<file path="config.mk">
export PLATFORM = asap7
export DESIGN_NAME = deserializer
export DESIGN_NICKNAME = d
export VERILOG_FILES = /design/src/rtl/deser_pkg.sv /design/src/rtl/deserializer.sv
export SDC_FILE = /design/constraint.sdc
export NUM_CORES = 1
export LEC_CHECK = 0
export BUFFER_PORTS_ARGS = -buffer_cell BUFx2_ASAP7_75t_R
export CAP_MARGIN = 10
export CELL_PAD_IN_SITES_DETAIL_PLACEMENT = 1
export CELL_PAD_IN_SITES_GLOBAL_PLACEMENT = 2
export CORE_UTILIZATION = 30
export CORNER = BC
export CTS_BUF_LIST = BUFx4_ASAP7_75t_R BUFx8_ASAP7_75t_R
export DETAILED_ROUTE_END_ITERATION = 7
export HOLD_SLACK_MARGIN = 15.0
export PLACE_DENSITY_LB_ADDON = 0.2
export SETUP_SLACK_MARGIN = 30.0
export SYNTH_ARGS = -nofsm -noshare
export SYNTH_HDL_FRONTEND = slang
export SYNTH_SLANG_ARGS = --single-unit
export TNS_END_PERCENT = 5
</file>
<file path="constraint.sdc">
# times in ps, capacitances in fF
create_clock -name clk_100KHz -period 190 [get_ports clk_100KHz]
set_input_delay 38 -clock clk_100KHz [delete_from_list [all_inputs] [get_ports clk_100KHz]]
set_output_delay 38 -clock clk_100KHz [all_outputs]
set_load 5 [all_outputs]
</file>
<file path="src/rtl/deser_pkg.sv">
// rtl/deser_pkg.sv - shared deserializer types and default word width
package deser_pkg;

    typedef enum logic {RECEIVING, READY} deser_state_t;

    localparam int DESER_WIDTH_DEFAULT = 8;

endpackage

</file>
<file path="src/rtl/deserializer.sv">
// rtl/deserializer.sv - serial-to-parallel word collector with ready/ack handshake
// Shifts one bit per write_in into a WIDTH-bit word, MSB first, and holds it until acked.
module deserializer
    import deser_pkg::*;
#(
    parameter int WIDTH = DESER_WIDTH_DEFAULT
) (
    input  logic             clk_100KHz,
    input  logic             reset,
    input  logic             data_in,
    input  logic             write_in,
    input  logic             ack_in,
    output logic [WIDTH-1:0] data_out,
    output logic             data_ready,
    output logic             status_out,
    output logic             overrun_out
);

    localparam int CNT_W = (WIDTH > 2) ? $clog2(WIDTH) : 1;
    localparam logic [CNT_W-1:0] LAST_BIT = CNT_W'(WIDTH - 1);

    deser_state_t     state;
    deser_state_t     next_state;
    logic [CNT_W-1:0] bit_cnt;
    // Only WIDTH-1 bits are stored; the final bit goes straight into data_out.
    logic [WIDTH-2:0] shift;
    logic [WIDTH-1:0] word_next;
    logic             take_bit;
    logic             last_bit;
    logic             ready_q;

    assign word_next = {shift, data_in};
    assign take_bit  = (state == RECEIVING) && write_in;
    assign last_bit  = (bit_cnt == LAST_BIT);

    always_ff @(posedge clk_100KHz or posedge reset) begin
        if (reset) begin
            state <= RECEIVING;
        end else begin
            state <= next_state;
        end
    end

    always_comb begin
        next_state = state;
        case (state)
            RECEIVING: if (write_in && last_bit) next_state = READY;
            READY:     if (ack_in)               next_state = RECEIVING;
            default:                             next_state = RECEIVING;
        endcase
    end

    always_ff @(posedge clk_100KHz or posedge reset) begin
        if (reset) begin
            shift       <= '0;
            bit_cnt     <= '0;
            data_out    <= '0;
            ready_q     <= 1'b0;
            overrun_out <= 1'b0;
        end else if (take_bit) begin
            shift <= word_next[WIDTH-2:0];
            if (last_bit) begin
                data_out <= word_next;
                ready_q  <= 1'b1;
                bit_cnt  <= '0;
            end else begin
                bit_cnt <= bit_cnt + 1'b1;
            end
        end else if (state == READY) begin
            // Ack wins over a simultaneous write: that bit is dropped without flagging overrun.
            if (ack_in) begin
                ready_q     <= 1'b0;
                overrun_out <= 1'b0;
            end else if (write_in) begin
                overrun_out <= 1'b1;
            end
        end
    end

    assign data_ready = ready_q;
    assign status_out = ready_q;

endmodule

</file>
# Word-level counts from Yosys, hierarchy flattened
# Index checks and enable logic that the tools add are counted.
word_totals:
  register_bits: 21
  inputBits: 5
  output_inout_bits: 11
  word_cells: 29
op_classes:
  add_sub_neg: 1
  n_eq_ne: 2
  mux: 10
  bitwise_logic: 2
  n_reduce_logical: 8
op_table:
  columns: ["operator", "count"]
  rows:
  - ["$mux 1", 8]
  - ["$reduce_and 3->1", 2]
  - ["$reduce_bool 2->1", 3]
  - ["$add 3x1->3 const B", 1]
  - ["$eq 3x3->1 const B", 1]
  - ["$mux 3", 1]
  - ["$logic_and 1x1->1", 2]
  - ["$ne 2x1->1 const B", 1]
  - ["$not 1->1", 2]
  - ["$pmux 1 s2", 1]
  - ["$reduce_and 2->1", 1]

# Depth between registers and ports, before layout
# Gate-level depths: netlist of the first run.
logic_depth:
  ltp_word: 4
  mapped_depth: 5
  mapped_depth_nobuf: 3

# Least setup slack after synthesis of the first run
# Ideal clock, no wire load.
synth_path:
  path_type: "register to register"
  from: "reg state"
  to: "reg data_out[0]"
  setup_ps: 15.0
  arrival_time_ps: 133.1
  required_time_ps: 175.0
  path_slack_ps: 41.9
  path_stages_with_launch: 6
  period_less_slack_ps: 148.1
  cell_sequence: "DFFASRHQNx1 -> BUFx6f -> NAND2x2 -> OR4x1 -> BUFx6f -> AOI21x1"
synth_via:
  elab_chain_cells: 3
synth_rtl:
  columns: ["element", "line_no", "text"]
  rows:
  - ["start: declaration", "deserializer.sv:22", "deser_state_t state;"]
  - ["start signal: assignment", "deserializer.sv:40", "state <= next_state;"]
  - ["$not 1->1", null, null]
  - ["$logic_and 1x1->1", "deserializer.sv:33", "assign take_bit = (state == RECEIVING) && write_in;"]
  - ["$reduce_and 2->1 (no source line)", null, null]
  - ["end signal: assignment", "deserializer.sv:63", "data_out <= word_next;"]
  - ["end: declaration", "deserializer.sv:13", "output logic [WIDTH-1:0] data_out,"]
# Every way passes these cells.
# A chain may end at the register's enable or synchronous reset.

# Worst setup path after layout of the first run
layout_path:
  from: "reg state"
  to: "reg bit_cnt[2]"
layout_via:
  elab_chain_cells: 2
layout_rtl:
  columns: ["element", "line_no", "text"]
  rows:
  - ["$not 1->1", null, null]
  - ["$logic_and 1x1->1", "deserializer.sv:33", null]
  - ["end signal: assignment", "deserializer.sv:67", "bit_cnt <= bit_cnt + 1'b1;"]
  - ["end: declaration", "deserializer.sv:24", "logic [CNT_W-1:0] bit_cnt;"]
# Every way passes these cells.

==> results of run 1 <==
cell type report:
type	count	area, um^2
repair buffers	20	1.50
well taps	48	1.40
fillers	275	26.3
clock buffers	4	0.408
flip-flops and latches	21	7.96
inverters	14	0.612
multi-input cells	44	4.67
tie cells	21	0.919
path summary, 6_finish.rpt:
path	slack (ps)	startpoint	cells after the start	end
worst max-delay path	37	state	3	bit_cnt[2]
worst min register to register	39	shift[6]	1	shift[6]
worst min-delay path	16	ack_in	3	state
min in group asynchronous	27	reset	2	data_out[5]
max in group asynchronous	143	reset	2	shift[0]
worst max register to register	37	state	3	bit_cnt[2]
metrics by stage:
step,hold slack (ps),util (%),cells
2_1_floorplan,33.7,-,105
3_3_place_gp,38.6,38.5,165
3_5_place_dp,38.8,38.5,165
4_1_cts,15.2,39.7,171
5_1_grt,15.3,39.9,172
6_report,15.7,39.9,172
synth_stat cells:
master | n | area, um^2
OA21x2 | 2 | 0.204
AO21x1 | 1 | 0.0875
AND4x1 | 8 | 0.816
NOR2x1 | 1 | 0.0875
NAND2x2 | 1 | 0.146
NAND2x1 | 2 | 0.175
INVx1 | 14 | 0.612
AND2x2 | 3 | 0.262
XNOR2x2 | 1 | 0.160
AND3x1 | 6 | 0.525
OAI21x1 | 2 | 0.233
TIEHIx1 | 1 | 0.0437
BUFx6f | 3 | 0.437
AOI21x1 | 16 | 1.87
BUFx2 | 2 | 0.146
OR4x1 | 1 | 0.102
DFFASRHQNx1 | 21 | 7.96
cell usage in the layout, fill, tap and decap left out, drive strengths merged, types with 2 or more instances in the layout:
cell        n
AOI21      16
NAND2       3
BUF        24
DFFASRHQN  21
INV        14
OAI21       2
TIEHI      21
AND3        6
AND4        8
AND2        3
OA21        2
what timing repair did:
item,4_1_cts,5_1_grt
setup buffers,0,1
hold buffers,2,0
endpoints found under the hold margin,2,0
endpoints found under the setup margin,0,2
flip-flops by register name (all words and copies together) (netlist names):
name / flops
shift: 7
bit_cnt: 3
data_out: 8
data_ready: 1
overrun_out: 1
state: 1
cell families (layout without fill, tap and decap cells):
group                  count (synthesis)  after routing  synth area share (%)
AO/OA/AOI/OAI                         21             21                  17.2
XOR/XNOR                               1              1                  1.16
buffers and inverters                 19             38                  8.62
flip-flops                            21             21                  57.4
other                                  1             21                 0.315
AND/OR/NAND/NOR                       22             22                  15.2
critical path, delay by kind of cell (launching register included):
| family | cells | cell delay (ps) |
|---|---|---|
| simple gates | 3 | 98 |
| flops | 1 | 51 |
power by group through the flow:
stage / clock, mW / sequential [mW] / combinational (mW)
6_report: 0.101 / 0.352 / 0.328
5_1_grt: 0.107 / 0.357 / 0.345
4_1_cts: 0.103 / 0.354 / 0.324
3_5_place_dp: 0 / 0.359 / 0.323
3_3_place_gp: 0 / 0.359 / 0.321
2_1_floorplan: 0 / 0.346 / 0.276
layer usage:
metal / part of all wire, % / vias to the layer above / wire [um] / GRT usage, %
M7: 0 / - / 0 / 0
M6: 0 / 0 / 0 / 0
M5: 3.1 / 0 / 7 / 1.52
M4: 6.1 / 9 / 14 / 1.29
M3: 47 / 29 / 107 / 7.30
M2: 43 / 504 / 98 / 9.34
M1: - / 336 / - / -
==> summary.md, run 1 <==
| Metric | Value |
|---|---|
| Clock share of power | 12.9% |
| Root Driver | BUFx4 |
| Final min period | 153 ps |
| Area delta synth->final | 26.0% |
| Syn Area/Cell | 0.163 um^2 |
| Slowest CP cell | OR4x1 |
| Synthesized flop and latch total | 21 |
| Crit-path max cell delay | 59 ps |
| Clock latency on the worst-skew pair | 39 ps |
| Pwr dens | 44,600 mW/mm^2 |
| Die width | 8.80 um |
| Critical path class | flip-flop to flip-flop |
| Post-placement setup slack | 23.0 ps |
| Critical path endpoint category | flip-flop |
| Antenna cells | 0 |
| Initial core utilization | 31.7% |
| IO Port Bufs | 15 |
| Top Ports | 16 |
| Routability congestion estimate | 0.480 |
| Comb power frac | 42.0% |
| Die ar. | 77.4 um^2 |
| Worst Max-Slew Pin Slew | 126 ps |
| Switching power | 0.316 mW |
| Antenna-violating nets left | 0 |
| Final Instance Area | 17.5 um^2 |
| Internal power | 0.464 mW |
| CP required | 225 ps |
| CTS tree | done |
| Fin nets | 130 |
| Drt pass-1 iters | 3 |
| Core area | 43.7 um^2 |
| Inserted Clock Buffers | 3 |
| Critical Path, Cell by Cell | NAND2x2 > OR4x1 > AND2x2 |
| Peak Freq | 6520 MHz |
| Critical path peak fanout | 11 |
| Max Cap Violations | 0 |
| Largest net degree at the start of global routing | 22 |
| Chip Height | 8.80 um |
| Total power | 0.780 mW |
| Startpoint Class | flip-flop |
| Worst Skew | 1.88 ps |
| Routed length per instance | 1.33 um |
| DP Area | 16.8 um^2 |
| Vias in the first global route | 834 |
| Clock transition at the registers of the reported paths | 17 ps |
| Final Setup Violations | 0 |
| Post_cts resized | 0 |
| Yosys cell types | 17 |
| Switching Fraction | 40.5% |
| Crit path setup slack, layout | 36.7 ps |
| Seq/Total Area, Yosys | 57.4% |
| Mapped Cells | 85 |
| RSZ-0062 raised after global routing | no |
| Worst VDD drop | 6050 uV |
| Total track usage | 3.97% |
| FP Rows | 24 |
| Slew headroom | 60.5% |
| Worst min path class | input pin to flip-flop |
| Overall routed net length | 228 um |
| Setup_tns | 0 ps |
| H-tree depth | 1 |
| CTS sink count | 21 |
| Hold Vio Cnt, Final | 0 |
| Final Slew Violations | 0 |
| Warnings from Yosys | 1 |
| Share of cells above drive strength 1 | 25.0% |
| Clk buf depth | 2 |
| # DRC | 0 |
| Initial DRC Count | 29 |
| Post-route clock period utilization | 80.7% |
| DR vias/cell | 5.10 |
| Hpwl dp | 177 um |
| DR vias | 878 |
| Global-route wire length before repair | 385 um |
| Leak pwr | 7.89 nW |
| Worst Path Arrival | 188 ps |
| Register share of total power | 45.1% |
| GRT overflow | 0 |
| Status | completed |
| Cell area after synthesis | 13.9 um^2 |
(Power assumes the default switching activity.)
==> run 2, diff against run 1 <==
==> constraint.sdc (replaced) <==
# times in ps, capacitances in fF
create_clock -name clk_100KHz -period 130 [get_ports clk_100KHz]
set_input_delay 26 -clock clk_100KHz [delete_from_list [all_inputs] [get_ports clk_100KHz]]
set_output_delay 26 -clock clk_100KHz [all_outputs]
set_load 5 [all_outputs]
==> run 2 against run 1 <==
The flow now finishes with violations (negative setup slack). Clock power is 48% higher. Routed wire length increased by 15%. Critical path depth shrank 1. Highest routed layer unchanged.
==> summary.md, run 2 (synthesis gave the netlist of run 1 again) <==
| Metric | Value |
|---|---|
| Initial DRC Count | 7 |
| Critical path class | flip-flop to primary output |
| Commonest non-fill, non-tap cell in the layout | BUFx3 |
| RSZ-0062 raised after global routing | yes |
| FP Rows | 24 |
| Area delta synth->final | 38.7% |
| Clock transition at the registers of the reported paths | 17 ps |
| Startpoint Class | flip-flop |
| CTS tree | done |
| DR vias | 944 |
| Drt pass-1 iters | 2 |
| Share of cells above drive strength 1 | 34.8% |
| Slowest CP cell | DFFASRHQNx1 |
| FF-to-FF End | bit_cnt[2] |
| Routability congestion estimate | 0.480 |
| Slew headroom | 84.3% |
| GRT overflow | 0 |
| Hold path start | ack_in |
| # DRC | 0 |
| Fin nets | 147 |
| DR vias/cell | 4.99 |
| Global-route wire length before repair | 446 um |
| Core area | 43.7 um^2 |
| Largest regs | data_out x8, shift x7, bit_cnt x3 |
| Inserted Clock Buffers | 3 |
| Largest Register | data_out |
| Antenna cells | 0 |
| Grt M2 use | 10.1% |
| Root Driver | BUFx4 |
| Final min period | 141 ps |
| Vias in the first global route | 936 |
| Chip Height | 8.80 um |
| DP Area | 17.3 um^2 |
| Critical Path, Cell by Cell | INVx1 > BUFx3 |
| Final Setup Violations | 12 |
| Largest net degree at the start of global routing | 22 |
| Failing checks | negative setup slack |
| M2 WL | 105 um |
| Post-layout util | 44.0% |
| Worst VDD drop | 7830 uV |
| Worst Max-Slew Pin Slew | 50.2 ps |
| H-tree depth | 1 |
| Status | finished with violations |
| Crit path setup slack, layout | -11.2 ps |
| RR Startpoint | state |
| Die width | 8.80 um |
| Top Ports | 16 |
| GR Layer Usage M4 | 1.66% |
| Peak Freq | 7080 MHz |
| GRT Max-Usage Layer | M2 |
| Routed wl M3 | 133 um |
| R2r setup slk | -0.2 ps |
| CP required | 104 ps |
| Grt M3 use | 8.86% |
| Critical path endpoint category | primary output |
| Crit-path max cell delay | 45 ps |
| Die ar. | 77.4 um^2 |
| Most frequent cells in the layout | BUFx3, DFFASRHQNx1, TIEHIx1 |
| Max reg flops | 8 |
| Crit path launch | data_ready |
| Leak pwr | 9.63 nW |
| Clock latency on the worst-skew pair | 39 ps |
| Routed length per instance | 1.39 um |
| Hpwl dp | 200 um |
| Total track usage | 4.69% |
| Post-route clock period utilization | 109% |
| Worst Hold Depth | 4 |
| Critical path peak fanout | 2 |
| IO Port Bufs | 15 |
| Worst Reg-to-Reg Cells | 4 |
| Worst Skew | 1.70 ps |
| Final Slew Violations | 0 |
| Worst min path class | input pin to flip-flop |
| Routed length on M4 | 13 um |
| Pwr dens | 66,500 mW/mm^2 |
| Hold Vio Cnt, Final | 0 |
| Final Instance Area | 19.2 um^2 |
| Hold path endpoint | state |
| Initial core utilization | 31.7% |
| WP buf/inv | 2 |
| Worst Path Arrival | 115 ps |
| Overall routed net length | 262 um |
| Antenna-violating nets left | 0 |
| CTS sink count | 21 |
| Delay-heaviest family, CP | flip-flops |
| Clk buf depth | 2 |
| Max Cap Violations | 0 |
-- run 2: changes by cell type in the layout (fill, tap and decap cells not counted), sizes merged --
cell  change
BUF      +17
-- run 2: cell type report --
class	instances	area, um^2
flip-flops and latches	21	7.96
repair buffers	37	3.19
well taps	48	1.40
fillers	284	24.5
inverters	14	0.627
multi-input cells	44	4.72
tie cells	21	0.919
clock buffers	4	0.408
-- run 2: worst register-to-register path: stages (launching register included) --
cell         delay, ps
DFFASRHQNx1         52
NAND2x2             16
OR4x1               15
BUFx6f              19
AND2x4              17
-- run 2: repair_timing --
action / CTS / global route
hold buffers: 5 / 0
gates resized for setup: 14 / 0
pin swaps: 11 / 1
hold endpoints to repair: 25 / 0
setup endpoints to repair: 32 / 32
setup buffers: 10 / 0
-- run 2: worst max path at each step --
stage                        to  cells past startpoint
detailed placement  data_out[3]                      4
global placement    data_out[0]                      4
global route         data_ready                      2
finish               data_ready                      2
CTS                  data_ready                      2
floorplan           data_out[0]                      5
-- run 2: where the power goes --
group / leakage (nW) / switching (mW) / total, mW / internal [mW]
registers: 2.60 / 0.0880 / 0.502 / 0.414
logic: 6.73 / 0.329 / 0.628 / 0.300
clock network: 0.304 / 0.0752 / 0.149 / 0.0737
-- run 2: per-layer routing --
metal / share of wire [%] / vias up
M4: 5.0 / 11
M6: 0 / 0
M3: 51 / 28
M7: 0 / -
M2: 40 / 535
M5: 3.8 / 0
M1: - / 370
-- run 2: per-stage QoR --
stage          power (mW)  setup TNS [ps]  cells  worst slack [ps]  hold WS, ps
2_1_floorplan       0.909            -185    105             -18.1         21.7
3_3_place_gp         1.02               0    170              1.62         36.0
3_5_place_dp         1.03         -0.0487    170           -0.0333         35.7
4_1_cts              1.29           -70.9    189             -10.6         15.9
5_1_grt              1.33            -144    189             -16.3         15.8
6_report             1.28           -67.6    189             -11.2         16.2
